$ cat config.mk
export PLATFORM = asap7
export DESIGN_NAME = pipeline_hazard_ctrl
export DESIGN_NICKNAME = d
export VERILOG_FILES = /design/src/rtl/pipeline_hazard_ctrl_pkg.sv /design/src/rtl/pipeline_hazard_ctrl_sat_counter.sv /design/src/rtl/pipeline_hazard_ctrl.sv
export SDC_FILE = /design/constraint.sdc
export NUM_CORES = 1
export LEC_CHECK = 0
export BUFFER_PORTS_ARGS = -buffer_cell BUFx2_ASAP7_75t_R
export CAP_MARGIN = 20
export CORE_MARGIN = 1
export CORE_UTILIZATION = 50
export CORNER = TC
export CTS_CLUSTER_SIZE = 24
export DETAILED_ROUTE_END_ITERATION = 8
export PLACE_DENSITY = 0.78
export SLEW_MARGIN = 25
export SYNTH_ARGS = -nofsm -noshare
export SYNTH_HDL_FRONTEND = slang
export SYNTH_SLANG_ARGS = --single-unit
$ cat constraint.sdc
# times in ps, capacitances in fF
create_clock -name clk -period 365 [get_ports clk]
set_input_delay 18.25 -clock clk [delete_from_list [all_inputs] [get_ports clk]]
set_output_delay 18.25 -clock clk [all_outputs]
set_load 3 [all_outputs]
$ cat src/rtl/pipeline_hazard_ctrl_pkg.sv
// ---------------------------------------------------------------------------
// pipe_pkg
// Shared definitions for the 5-stage pipeline hazard controller.
//   state_e  : sequencer states (RUN, MC_WAIT)
//   NOP_CTRL : control word loaded into a latch when it is bubbled/flushed
//   REG_W    : architectural register-address width (16 registers)
// ---------------------------------------------------------------------------
package pipe_pkg;

  localparam int REG_W = 4;

  // A NOP is simply an all-zero control word: no writeback, no memory op.
  localparam logic [21:0] NOP_CTRL = 22'b0;

  typedef enum logic [0:0] {
    ST_RUN     = 1'b0,
    ST_MC_WAIT = 1'b1
  } state_e;

endpackage

$ cat src/rtl/pipeline_hazard_ctrl_sat_counter.sv
// ---------------------------------------------------------------------------
// sat_counter
// Saturating up-counter used for the pipeline performance counters.
//   clk   : rising-edge clock
//   rst   : asynchronous reset, active-low (clears the count)
//   inc   : count this cycle
//   count : current value; sticks at all-ones instead of wrapping
// ---------------------------------------------------------------------------
module sat_counter #(
  parameter int CNT_W = 32
) (
  input  logic             clk,
  input  logic             rst,
  input  logic             inc,
  output logic [CNT_W-1:0] count
);

  logic [CNT_W-1:0] count_q;
  logic [CNT_W-1:0] count_d;

  // Next value: step by one unless already saturated.
  always_comb begin
    count_d = count_q;
    if (inc && (count_q != {CNT_W{1'b1}})) begin
      count_d = count_q + {{(CNT_W-1){1'b0}}, 1'b1};
    end else begin
      count_d = count_q;
    end
  end

  // Count register.
  always_ff @(posedge clk or negedge rst) begin
    if (!rst) begin
      count_q <= {CNT_W{1'b0}};
    end else begin
      count_q <= count_d;
    end
  end

  assign count = count_q;

endmodule

$ cat src/rtl/pipeline_hazard_ctrl.sv
// ---------------------------------------------------------------------------
// pipeline_hazard_ctrl
// Stall/flush sequencer for the IF/OF/EX/MA/RW pipeline. Resolves, in fixed
// priority, memory wait states, multicycle EX ops (start/done handshake with
// timeout), taken-branch squash and load-use hazards, and keeps saturating
// stall and flush counters.
// Inputs : clk, rst (async, active-low), OF source regs + valid mask, EX dest
//          reg and op class, branch outcome, MA memory request/ready, mc_done.
// Outputs: mc_start, hold_if/of/ex/ma, bubble_ex/ma/rw, flush_if_of,
//          pc_sel_br (all combinational, zero while in reset), mc_err
//          (sticky), stall_cnt, flush_cnt.
// ---------------------------------------------------------------------------
module pipeline_hazard_ctrl
  import pipe_pkg::*;
#(
  parameter int REG_W  = 4,
  parameter int CNT_W  = 32,
  parameter int MC_TMO = 64
) (
  input  logic             clk,
  input  logic             rst,
  input  logic [REG_W-1:0] of_rs1,
  input  logic [REG_W-1:0] of_rs2,
  input  logic [1:0]       of_rs_vld,
  input  logic [REG_W-1:0] ex_rd,
  input  logic             ex_is_ld,
  input  logic             ex_is_mc,
  input  logic             ex_br_taken,
  input  logic             ma_mem_req,
  input  logic             mem_ready,
  input  logic             mc_done,
  output logic             mc_start,
  output logic             hold_if,
  output logic             hold_of,
  output logic             hold_ex,
  output logic             hold_ma,
  output logic             bubble_ex,
  output logic             bubble_ma,
  output logic             bubble_rw,
  output logic             flush_if_of,
  output logic             pc_sel_br,
  output logic             mc_err,
  output logic [CNT_W-1:0] stall_cnt,
  output logic [CNT_W-1:0] flush_cnt
);

  localparam int TMR_W = (MC_TMO > 2) ? $clog2(MC_TMO) : 1;
  localparam logic [TMR_W-1:0] TMR_LAST = TMR_W'(MC_TMO - 1);
  localparam logic [TMR_W-1:0] TMR_ONE  = TMR_W'(1);

  state_e           state_q, state_d;
  logic [TMR_W-1:0] tmr_q, tmr_d;
  logic             err_q, err_d;

  logic mem_stall_s, load_use_s, mc_release_s;
  logic mc_start_s, hold_if_s, hold_of_s, hold_ex_s, hold_ma_s;
  logic bubble_ex_s, bubble_ma_s, bubble_rw_s, flush_s, pc_sel_s;

  // Hazard detection terms.
  always_comb begin
    mem_stall_s  = ma_mem_req & ~mem_ready;
    load_use_s   = ex_is_ld & ((of_rs_vld[0] & (of_rs1 == ex_rd)) |
                               (of_rs_vld[1] & (of_rs2 == ex_rd)));
    // A timeout releases EX exactly like a real completion would.
    mc_release_s = mc_done | (tmr_q == TMR_LAST);
  end

  // Priority mux for pipeline controls and next-state logic.
  always_comb begin
    mc_start_s  = 1'b0;
    hold_if_s   = 1'b0;
    hold_of_s   = 1'b0;
    hold_ex_s   = 1'b0;
    hold_ma_s   = 1'b0;
    bubble_ex_s = 1'b0;
    bubble_ma_s = 1'b0;
    bubble_rw_s = 1'b0;
    flush_s     = 1'b0;
    pc_sel_s    = 1'b0;
    state_d     = state_q;
    tmr_d       = tmr_q;
    err_d       = err_q;

    if (!rst) begin
      // Everything stays at its default (zero) while reset is asserted.
      state_d = ST_RUN;
    end else if (mem_stall_s) begin
      // Whole pipe freezes; only the multicycle timer keeps running
      // (saturating so it still fires once the memory releases).
      hold_if_s   = 1'b1;
      hold_of_s   = 1'b1;
      hold_ex_s   = 1'b1;
      hold_ma_s   = 1'b1;
      bubble_rw_s = 1'b1;
      if ((state_q == ST_MC_WAIT) && (tmr_q != TMR_LAST)) begin
        tmr_d = tmr_q + TMR_ONE;
      end else begin
        tmr_d = tmr_q;
      end
    end else begin
      case (state_q)
        ST_MC_WAIT: begin
          if (mc_release_s) begin
            state_d = ST_RUN;
            tmr_d   = {TMR_W{1'b0}};
            err_d   = err_q | ~mc_done;
          end else begin
            hold_if_s   = 1'b1;
            hold_of_s   = 1'b1;
            hold_ex_s   = 1'b1;
            bubble_ma_s = 1'b1;
            tmr_d       = tmr_q + TMR_ONE;
          end
        end
        ST_RUN: begin
          if (ex_is_mc) begin
            mc_start_s  = 1'b1;
            hold_if_s   = 1'b1;
            hold_of_s   = 1'b1;
            hold_ex_s   = 1'b1;
            bubble_ma_s = 1'b1;
            state_d     = ST_MC_WAIT;
            tmr_d       = {TMR_W{1'b0}};
          end else if (ex_br_taken) begin
            // Squashing OF makes any load-use hazard on it moot.
            flush_s  = 1'b1;
            pc_sel_s = 1'b1;
          end else if (load_use_s) begin
            hold_if_s   = 1'b1;
            hold_of_s   = 1'b1;
            bubble_ex_s = 1'b1;
          end else begin
            state_d = ST_RUN;
          end
        end
        default: begin
          state_d = ST_RUN;
          tmr_d   = {TMR_W{1'b0}};
        end
      endcase
    end
  end

  // Sequencer state, multicycle timer and sticky timeout flag.
  always_ff @(posedge clk or negedge rst) begin
    if (!rst) begin
      state_q <= ST_RUN;
      tmr_q   <= {TMR_W{1'b0}};
      err_q   <= 1'b0;
    end else begin
      state_q <= state_d;
      tmr_q   <= tmr_d;
      err_q   <= err_d;
    end
  end

  assign mc_start    = mc_start_s;
  assign hold_if     = hold_if_s;
  assign hold_of     = hold_of_s;
  assign hold_ex     = hold_ex_s;
  assign hold_ma     = hold_ma_s;
  assign bubble_ex   = bubble_ex_s;
  assign bubble_ma   = bubble_ma_s;
  assign bubble_rw   = bubble_rw_s;
  assign flush_if_of = flush_s;
  assign pc_sel_br   = pc_sel_s;
  assign mc_err      = err_q;

  sat_counter #(.CNT_W(CNT_W)) u_stall_cnt (
    .clk   (clk),
    .rst   (rst),
    .inc   (hold_if_s | hold_of_s | hold_ex_s | hold_ma_s),
    .count (stall_cnt)
  );

  sat_counter #(.CNT_W(CNT_W)) u_flush_cnt (
    .clk   (clk),
    .rst   (rst),
    .inc   (flush_s),
    .count (flush_cnt)
  );

endmodule

Word-level counts from Yosys, hierarchy flattened
Cells that the tools add are included.
- add/sub/neg operators: 3
- bitwise gates (word level): 13
- multiplexer cells: 34
- eq/ne operators: 9
- reductions and logical operators: 5
- operators with widths (kind ; count):
    32-bit by 1-bit adder with 32-bit output, second input constant ; 2
    32-bit inequality test, second input constant ; 2
    1-bit 2-to-1 mux ; 27
    6-bit 2-to-1 mux ; 4
    6-bit one-hot mux with 2 select lines ; 1
    4-bit equality test ; 2
    6-bit by 1-bit adder with 6-bit output, second input constant ; 1
    6-bit equality test, second input constant ; 1
    6-bit inequality test, second input constant ; 1
    1-bit OR ; 5
    1-bit bitwise AND ; 4
    1-bit NOT ; 4
    1-bit one-hot mux with 2 select lines ; 2
    4-bit AND reduction ; 1
    1-bit logical AND ; 3
    3-bit inequality test, second input constant ; 1
    3-bit AND reduction ; 1
    2-bit by 1-bit inequality test with 1-bit output, second input constant ; 1
    2-bit inequality test, second input constant ; 1
- bits in registers: 72
- logic and storage cells: 69
- output and inout bits: 75
- input bits: 22

Logic depth before layout (Yosys ltp)
Gate-level depths: netlist of the first run.
- depth in word-level cells: 13
- depth in mapped cells: 8
- gate-level depth less buffers: 7

By module
Synthesis of the first run repeated with hierarchy kept, for this count alone.
- cells, all modules: 412
- area total of the unflattened synthesis: 59.968 µm²
- modules (own cells, without submodules) (module ; area each (µm²) ; cells each ; seq. area each (µm²) ; times used):
    sat_counter (u_flush_cnt) ; 25.661 ; 177 ; 12.131 ; 1
    sat_counter (u_stall_cnt) ; 24.392 ; 159 ; 12.131 ; 1
    pipeline_hazard_ctrl ; 9.914 ; 76 ; 3.033 ; 1

Least setup slack after synthesis of the first run
Ideal clock, no wire load.
- path kind: reg-to-reg
- from: register u_stall_cnt.count_q[1], in the netlist u_stall_cnt.count[1]
- to: register u_stall_cnt.count_q[30], in the netlist u_stall_cnt.count[30]
- clock period less this slack: 359.7 ps
- arrival time: 351.2 ps
- cell stages (with the launch flop): 8
- library setup time: 8.4 ps
- setup slack: 5.3 ps
- path buffers: 1
- data required time: 356.6 ps
- cells stage by stage: DFFASRHQNx1 OR5x1 OR4x1 BUFx6f OR3x1 OR5x1 OR4x1 OA21x2
- longest elaborated chain between the ends: 2
- elaborated cells between the ends (all ways): 3
- those cells by class: add/sub (1); eq/ne (1); reduce/logical (1)
- ends and longest elaborated chain (what ; RTL line ; text):
    from (decl) ; pipeline_hazard_ctrl_sat_counter.sv:18 ; logic [CNT_W-1:0] count_q;
    from (signal assigned) ; pipeline_hazard_ctrl_sat_counter.sv:34 ; count_q <= {CNT_W{1'b0}};
    from (signal assigned) ; pipeline_hazard_ctrl_sat_counter.sv:36 ; count_q <= count_d;
    branches (longest 2 deep; another with 32-bit by 1-bit adder with 32-bit output) ; -- ;
Several ways; the timed one is not identified.
A chain may end at the register's enable or synchronous reset.

Worst setup path in the final report of the first run
- from: register tmr_q[1]
- to: output port hold_of
- longest elaborated chain between the ends: 6
- ends and longest elaborated chain (what ; RTL line ; text):
    from (decl) ; pipeline_hazard_ctrl.sv:52 ; logic [TMR_W-1:0] tmr_q, tmr_d;
    from (signal assigned) ; pipeline_hazard_ctrl.sv:148 ; tmr_q <= {TMR_W{1'b0}};
    from (signal assigned) ; pipeline_hazard_ctrl.sv:152 ; tmr_q <= tmr_d;
    6-bit equality test ; pipeline_hazard_ctrl.sv:65 ; mc_release_s = mc_done | (tmr_q == TMR_LAST);
    1-bit OR ; pipeline_hazard_ctrl.sv:65 ;
    1-bit 2-to-1 mux ; pipeline_hazard_ctrl.sv:103 ; if (mc_release_s) begin
    1-bit one-hot mux with 2 select lines ; pipeline_hazard_ctrl.sv:101 ; case (state_q)
    1-bit 2-to-1 mux ; pipeline_hazard_ctrl.sv:87 ; end else if (mem_stall_s) begin
    1-bit 2-to-1 mux ; pipeline_hazard_ctrl.sv:84 ; if (!rst) begin
    to (decl) ; pipeline_hazard_ctrl.sv:34 ; output logic hold_of,
Every way passes these cells.

==> results.cfg, run 1 <==
[run]
maxCapViolCount = 0

[finish]
multi_input_area_um2 = 28.4
drive_gt1_share_pct = 35.7
area_delta_synth_final_pct = 26.2
nets = 638
fill_cells = 649
final_cells = 701
final-seq-area_um2 = 27.3
diodes = 0

[timing]
maxSlewViolCount = 0
tns_ps = 0
slew_headroom_pct = 44.4
clock_skew_ps = 3.90
finalCriticalPeriod_ps = 351
setup-violations-final = 0
holdWs_ps = 2.47
fin_crit_sh_pct = 96.1
max_freq_ghz = 2.85
hold_viol_final = 0
rsz0062_at_grt = no
tightestPinTransition_ps = 178

[power_and_ir_drop]
comb_power_share_pct = 34.0
finalPower_mw = 0.639
p_leak_nw = 60.0
switching_share_pct = 35.0
switchingPower_mw = 0.224
p_clk_share_pct = 25.2
p_seq_share_pct = 40.8
ir_worst_vdd_v = 0.00357
p_int_mw = 0.415
powerDensity_nw_per_um2 = 8400

[routing]
wirelength_m2_um = 418
dr_wl_m4_um = 130
vias = 4486
final_antenna_net_count = 0
wl_per_cell_um = 1.72
vias_per_cell = 6.40
m3_length_um = 608
first_iter_violations = 103
drt_wl_total_um = 1200
drc_errors = 0
first_pass_iters = 4

[cts]
cts_root_buf = BUFx4
clkTransAtPathRegs_ps = 23
clock_sinks = 72
clock_latency_ps = 62
cts_tree = built
clock_path_buffers = 2
cts_made_buffers = 9
htreeDepth = 3

[yosys]
synthCells = 421
synth_ff_type = DFFASRHQNx1
synth_area_per_cell_um2 = 0.143
synth_seq_cells = 72
async_flop_share_pct = 100
synthDistinctLibCells = 28
synthesis.area_um2 = 60.2
yosysSeqAreaShare_pct = 45.3
yosys_warnings = 1

[setup_path]
crit_path_end_kind = output pin
slowest_stage = DFFASRHQNx1
worstPathArrival_ps = 332
crit_chain = OR3x1 > OA21x2 > OAI21x1 > AO31x2 > INVx3 > BUFx2
cp-start-kind = flop
critical_path.max_fanout = 13
required_ps = 347
worstSetupPathType = reg -> out
crit_path_max_incr_delay_ps = 70

[grt]
grtUsagem3_pct = 18.3
grt_pass1_vias = 4282
grt_max_degree = 53
grt-ovfl-total = 0
busiest_layer = M2
grt_util_all_layers_pct = 8.94
m2_usage_pct = 19.3
use_m4_pct = 3.13
grt_pass1_wl_um = 1960

[place]
dpl.hpwl_um = 951
place_congestion = 0.540
port_buffers = 96
placedCellCount = 680

[floorplanning]
die_y_um = 13.0
die_x_um = 13.0
fp-row-count = 40
initial_utilization_pct = 51.1
io_pins = 97
design.core.area_um2 = 118
die-area_um2 = 168

[worst_hold_path]
hold_path.class = in -> async

[status]
status = finished, final reports clean
power by group through the flow:
stage	Sequential, mW	Combinational [mW]	Clock [mW]
6_report	0.260	0.217	0.161
3_3_place_gp	0.265	0.211	0
5_1_grt	0.263	0.227	0.171
2_1_floorplan	0.272	0.132	0
4_1_cts	0.261	0.215	0.164
3_5_place_dp	0.267	0.214	0
kinds of logic (layout without fill, tap and decap cells):
family / count (synthesis) / in the layout / synth area share (%)
other: 1 / 72 / 0.0726
AO/OA/AOI/OAI: 48 / 48 / 9.20
flip-flops: 72 / 72 / 45.3
XOR/XNOR: 44 / 44 / 11.7
AND/OR/NAND/NOR: 162 / 162 / 26.2
buffers and inverters: 94 / 223 / 7.50
per-stage QoR:
step | util [%] | cell area, um2 | setup WS (ps)
2_1_floorplan | - | 63.4 | 5.31
3_3_place_gp | 62.7 | 73.9 | 25.1
3_5_place_dp | 62.7 | 73.9 | 18.9
4_1_cts | 64.4 | 75.9 | 4.93
5_1_grt | 64.6 | 76.0 | 2.68
6_report | 64.6 | 76.0 | 14.4
cells in the final DEF, fill, tap and decap left out, types with 2 or more instances in the layout:
cell / n
AND2x2: 15
AND3x1: 17
AND4x1: 12
AND5x1: 3
AO21x1: 7
AOI21x1: 14
BUFx2: 100
BUFx3: 23
BUFx4: 9
BUFx8: 2
DFFASRHQNx1: 72
INVx1: 82
INVx3: 4
NAND2x1: 7
NOR2x1: 25
NOR3x1: 7
OA21x2: 12
OAI21x1: 11
OR2x2: 8
OR3x1: 27
OR4x1: 27
OR5x1: 13
TIEHIx1: 72
XNOR2x2: 40
XOR2x2: 4
final timing paths:
kind | startpoint | end | slack [ps] | depth (start not counted)
worst max-delay path | tmr_q[1] | hold_of | 14 | 6
worst min-delay path | rst | u_flush_cnt.count[1] | 2 | 3
worst max register to register | u_stall_cnt.count[2] | u_stall_cnt.count[30] | 17 | 6
worst min register to register | mc_err | mc_err | 56 | 1
max in group asynchronous | rst | u_flush_cnt.count[11] | 282 | 3
min in group clk | mc_done | mc_err | 6 | 4
registers in the layout, summed over array words and instances, names as in the netlist:
register,flops
tmr_q,6
u_stall_cnt.count,32
u_flush_cnt.count,32
state_q,1
mc_err,1
cells in the mapped netlist (3+ instances only):
cell type | count | area, um2
AND2x2 | 15 | 1.31
AND3x1 | 17 | 1.49
AND4x1 | 12 | 1.22
AND5x1 | 3 | 0.350
AO21x1 | 7 | 0.612
AOI21x1 | 14 | 1.63
BUFx2 | 9 | 0.656
DFFASRHQNx1 | 72 | 27.3
INVx1 | 83 | 3.63
NAND2x1 | 7 | 0.612
NOR2x1 | 25 | 2.19
NOR3x1 | 7 | 1.12
OA21x2 | 12 | 1.22
OAI21x1 | 11 | 1.28
OR2x2 | 8 | 0.700
OR3x1 | 27 | 2.36
OR4x1 | 27 | 2.76
OR5x1 | 13 | 1.52
XNOR2x2 | 40 | 6.42
XOR2x2 | 4 | 0.642
repair_timing:
| action | 4_1_cts | 5_1_grt |
|---|---|---|
| endpoints found under the setup margin | 2 | 2 |
| setup buffers | 0 | 1 |
| endpoints found under the hold margin | 21 | 1 |
| hold buffers | 3 | 1 |
| gates cloned | 0 | 0 |
| pin swaps | 0 | 0 |
| resized for setup | 1 | 1 |
layer usage:
metal | share of wire (%) | vias up
M1 | - | 1719
M2 | 35 | 2421
M3 | 51 | 293
M4 | 11 | 53
M5 | 3.7 | 0
M6 | 0 | 0
M7 | 0 | -
critical path: cells and delay by family, from the launching register on:
kind | cells | cell delay [ps]
buffers and inverters | 2 | 58
AOI/OAI and AO/OA | 3 | 93
DFF | 1 | 70
and+or+nand+nor | 1 | 47
layout make-up:
class	count	share of cell area (%)
multi-input cells	254	37.3
clock buffers	12	1.94
well taps	80	3.07
clock inverters	4	0.403
tie cells	72	4.14
inverters	83	4.81
flip-flops and latches	72	35.9
repair buffers	124	12.4
Power figures use the tool's default switching activity.
==> run 2, diff against run 1 <==
Settings changed: CTS_BUF_LIST set to BUFx2_ASAP7_75t_R BUFx4_ASAP7_75t_R BUFx8_ASAP7_75t_R, GPL_TIMING_DRIVEN set to 0.
==> results.cfg, run 2 (synthesis gave the netlist of run 1 again) <==
[status]
status = finished, final reports clean

[finish]
nets = 646
stdcell_area_um2 = 77.2
diodes = 0
layout_commonest_cell = BUFx2
drive_gt1_share_pct = 36.9
area_delta_synth_final_pct = 28.1
final_cell_mix = BUFx2, INVx1, DFFASRHQNx1, TIEHIx1, XNOR2x2

[floorplanning]
fp-row-count = 40
die_x_um = 13.0
die_y_um = 13.0
io_pins = 97
die-area_um2 = 168
design.core.area_um2 = 118
initial_utilization_pct = 51.1

[grt]
grt_util_all_layers_pct = 8.95
grt_max_degree = 33
grt_pass1_vias = 4436
grt_pass1_wl_um = 1980
grt-ovfl-total = 0

[power_and_ir_drop]
p_leak_nw = 61.9
ir_worst_vdd_v = 0.00356
finalPower_mw = 0.631
powerDensity_nw_per_um2 = 8180

[cts]
clock_latency_ps = 63
cts_made_buffers = 9
cts_root_buf = BUFx4
cts_tree = built
clock_sinks = 72
clock_path_buffers = 2
clkTransAtPathRegs_ps = 23
htreeDepth = 3

[routing]
wl_per_cell_um = 1.70
final_antenna_net_count = 0
drc_errors = 0
vias = 4583
first_iter_violations = 65
vias_per_cell = 6.46
drt_wl_total_um = 1210
first_pass_iters = 4

[setup_path]
rr_startpoint = u_stall_cnt.count[4]
critical_path.max_fanout = 7
cp-start-kind = flop
worstSetupPathType = reg -> reg
r2r-end = u_stall_cnt.count[30]
r2r_slack_ps = 5
crit_path_end_kind = flop
worstPathArrival_ps = 418
required_ps = 422
reg2regPathDepth = 7

[place]
port_buffers = 96
place_congestion = 0.547
placed_area_um2 = 73.3
pre_cts_slack_ps = -15.5
dpl.hpwl_um = 929

[timing]
max_freq_ghz = 2.77
slew_headroom_pct = 74.2
maxSlewViolCount = 0
hold_viol_final = 0
clock_skew_ps = 4.45
worst_slack_ps = 4.54
setup-violations-final = 0
finalCriticalPeriod_ps = 360
fin_crit_sh_pct = 98.8
tightestPinTransition_ps = 82.4

[run]
maxCapViolCount = 0

[worst_hold_path]
hold_path.class = in -> async
run 2: changes by cell type in the layout (fill, tap and decap cells not counted), moves of 2 or more:
| cell | before | now |
|---|---|---|
| BUFx16f | 0 | 2 |
| BUFx2 | 100 | 108 |
| BUFx3 | 23 | 21 |
| INVx2 | 0 | 3 |
| INVx3 | 4 | 1 |
run 2: what timing repair did:
action,4_1_cts,5_1_grt
gates resized for setup,3,4
hold buffers,4,0
setup buffers,12,7
pin swaps,2,5
setup endpoints to repair,17,13
hold endpoints to repair,52,0
run 2: critical path, stage by stage (launching register included):
cell	delay, ps
DFFASRHQNx1	73
OR5x1	56
OR4x1	44
BUFx6f	24
OR3x1	39
OR5x1	58
OR4x1	41
OA21x2	19
run 2: layer usage:
layer | track usage, % | vias up | wire length, um
M1 | - | 1734 | -
M4 | 3.30 | 56 | 133
M3 | 18.4 | 282 | 601
M2 | 18.7 | 2511 | 418
M5 | 3.61 | 0 | 53
M7 | 0 | - | 0
M6 | 0 | 0 | 0
run 2: how the worst max path moves through the flow:
stage	startpoint	cells past startpoint	slack [ps]	to
after floorplan	u_stall_cnt.count[1]	7	5	u_stall_cnt.count[30]
after global placement	rst	6	-60	u_flush_cnt.count[14]
after detailed placement	u_flush_cnt.count[1]	7	-15	u_flush_cnt.count[13]
after CTS	u_stall_cnt.count[3]	7	0.9	u_stall_cnt.count[30]
after global routing	u_stall_cnt.count[3]	7	-0.7	u_stall_cnt.count[30]
final	u_stall_cnt.count[4]	7	5	u_stall_cnt.count[30]
run 2: report_power, final:
group	switching, mW	total (mW)	internal [mW]
clock	0.0793	0.149	0.0702
sequential	0.0302	0.262	0.232
combinational	0.112	0.220	0.108
total	0.221	0.631	0.410
run 2: final cells by class:
class / count / area (um2)
Buffer: 11 / 1.01
Clock buffer: 13 / 1.41
Clock inverter: 3 / 0.190
Fill cell: 635 / 40.6
Inverter: 83 / 3.65
Multi-Input combinational cell: 254 / 28.5
Sequential cell: 72 / 27.3
Tap cell: 80 / 2.33
Tie cell: 72 / 3.15
Timing Repair Buffer: 121 / 9.61
run 2: stage by stage:
| step | hold slack, ps | cells | setup TNS (ps) | utilization [%] |
|---|---|---|---|---|
| 5_1_grt | 0.356 | 709 | -0.734 | 65.5 |
| 3_3_place_gp | 56.2 | 668 | -1237 | 61.7 |
| 2_1_floorplan | -2.91 | 492 | 0 | - |
| 4_1_cts | 0.508 | 702 | 0 | 64.8 |
| 3_5_place_dp | 26.5 | 670 | -125 | 62.3 |
| 6_report | 0.978 | 709 | 0 | 65.5 |
==> run 3, diff against run 2 <==
Settings changed: SYNTH_HIERARCHICAL set to 1, SYNTH_MINIMUM_KEEP_SIZE set to 0.
==> results.cfg, run 3 <==
[setup_path]
worstPathArrival_ps = 402
critPathCapture = u_stall_cnt/count[17]
crit_top_cell = OR3x1
path_depth = 6
r2r_slack_ps = 7
r2r-end = u_stall_cnt/count[17]
required_ps = 409
reg2regPathDepth = 6
worstSetupPathType = reg -> reg
rr_startpoint = u_stall_cnt/count[9]
cp-start-kind = flop
crit_chain = OR3x1 > OR5x1 > OR4x2 > NAND3x2 > OR3x1 > XNOR2x1
cp_top_family = simple AND/OR/NAND/NOR gates
crit_path_max_incr_delay_ps = 75
slowest_stage = DFFASRHQNx1
crit_buf_inv = 0
worstSetupStartpoint = u_stall_cnt/count[9]
crit_path_end_kind = flop
critical_path.max_fanout = 6

[routing]
wirelength_m2_um = 410
first_iter_violations = 118
wl_per_cell_um = 1.73
vias_per_cell = 6.46
drt_wl_total_um = 1200
drc_errors = 0
first_pass_iters = 3
dr_wl_m4_um = 150
final_antenna_net_count = 0
vias = 4488
m3_length_um = 602

[timing]
slew_headroom_pct = 73.0
hold_viol_final = 0
max_freq_ghz = 2.80
clock_skew_ps = 4.22
maxSlewViolCount = 0
finalCriticalPeriod_ps = 358
fin_crit_sh_pct = 98.0
setup-violations-final = 0
rsz0062_at_grt = no
tightestPinTransition_ps = 86.3
holdWs_ps = 8.33
tns_ps = 0

[cts]
cts_root_buf = BUFx4
htreeDepth = 3
cts_tree = built
clock_latency_ps = 62
cts_made_buffers = 9
clock_path_buffers = 2
clkTransAtPathRegs_ps = 23
clock_sinks = 72

[grt]
grt_util_all_layers_pct = 8.89
grt_pass1_vias = 4272
grt_pass1_wl_um = 1960
grt_max_degree = 34
grt-ovfl-total = 0

[floorplanning]
fp-row-count = 40
die_y_um = 13.0
io_pins = 97
die-area_um2 = 168
die_x_um = 13.0
initial_utilization_pct = 50.9
design.core.area_um2 = 118

[yosys]
yosys.area.top_type = DFFASRHQNx1
synth_ff_type = DFFASRHQNx1
async_flop_share_pct = 100
yosys_warnings = 34
synth_seq_cells = 72
synthesis.area_um2 = 60.0
synthMostInstantiatedCell = INVx1
synthCells = 412
yosys-top-cells-count = INVx1, DFFASRHQNx1, OR4x1, XNOR2x2, OR3x1
ys_top_cells_by_area = DFFASRHQNx1, XNOR2x2, OR4x1
yosysSeqAreaShare_pct = 45.5
synth_area_per_cell_um2 = 0.146
yosysTopAreaCellShare_pct = 45.5
synthDistinctLibCells = 34

[finish]
drive_gt1_share_pct = 36.7
area_delta_synth_final_pct = 27.3
final_cells = 695
layout_commonest_cell = BUFx2
nets = 632
stdcell_area_um2 = 76.3
diodes = 0
final_cell_mix = BUFx2, INVx1, DFFASRHQNx1, TIEHIx1, OR4x1

[place]
place_congestion = 0.561
placedCellCount = 659
dpl.hpwl_um = 922
placed_area_um2 = 73.0
port_buffers = 96

[worst_hold_path]
hold_path.class = in -> reg

[power_and_ir_drop]
p_leak_nw = 60.8
ir_worst_vdd_v = 0.00294
powerDensity_nw_per_um2 = 7150

[run]
maxCapViolCount = 0

[status]
status = finished, final reports clean
[run 3: changes by cell type in the layout (fill, tap and decap cells not counted), moves of 6 or more]
cell,delta
AND3x1,-8
OR4x1,+9
XNOR2x2,-6
XNOR2x1,+11
NOR2x1,-7
[run 3: layout make-up]
type	count	area, um2
buffer	11	0.831
clock buffer	13	1.31
clock inverter	3	0.204
fill	619	41.5
inverter	79	3.50
multi-input combinational	248	28.5
sequential	72	27.3
tap	80	2.33
tie	72	3.15
timing repair buffer	117	9.24
[run 3: layer usage]
metal,share of wire [%],vias to the layer above,track usage [%]
M1,-,1700,-
M5,3.1,0,2.67
M6,0,0,0
M3,50,296,17.9
M7,0,-,0
M4,12,50,3.83
M2,34,2442,19.4
[run 3: worst min-delay path by stage]
stage                    start                    end  cells after the start
finish              ma_mem_req                state_q                      3
global route        ma_mem_req                state_q                      3
CTS                 ma_mem_req                state_q                      3
detailed placement         rst  u_flush_cnt/count[25]                      1
global placement      tmr_q[3]               tmr_q[3]                      1
floorplan                  rst                 mc_err                      0
[run 3: report_power, final]
| part | internal, mW | total, mW | leakage, nW | switching [mW] |
|---|---|---|---|---|
| sequential | 0.210 | 0.233 | 12.4 | 0.0226 |
| clock | 0.0642 | 0.143 | 1.72 | 0.0786 |
| combinational | 0.0805 | 0.170 | 46.7 | 0.0893 |
| total | 0.355 | 0.545 | 60.8 | 0.191 |
[run 3: cell families after synthesis]
group                  share of synthesized area, %
XOR/XNOR                                       12.3
AO/OA/AOI/OAI                                  8.46
flip-flops                                     45.5
buffers and inverters                          7.20
AND/OR/NAND/NOR                                26.3
other                                         0.219
[run 3: repair_timing]
action	4_1_cts	5_1_grt
pin swaps	0	6
cloned	0	1
hold endpoints to repair	48	0
endpoints found under the setup margin	12	12
resized for setup	1	2
hold buffers	5	0
setup buffers	7	7
[run 3: worst min-delay path, cell delays in order]
cell     delay [ps]
BUFx2            18
AND2x2           20
OA211x2          30
[run 3: metrics by stage]
stage          total power [mW]  util [%]  setup WS [ps]
3_5_place_dp              0.396      62.0          -40.6
6_report                  0.545      64.8           7.48
4_1_cts                   0.543      64.1           3.39
2_1_floorplan             0.347         -         -0.340
5_1_grt                   0.563      64.8          0.945
3_3_place_gp              0.391      61.4           -130
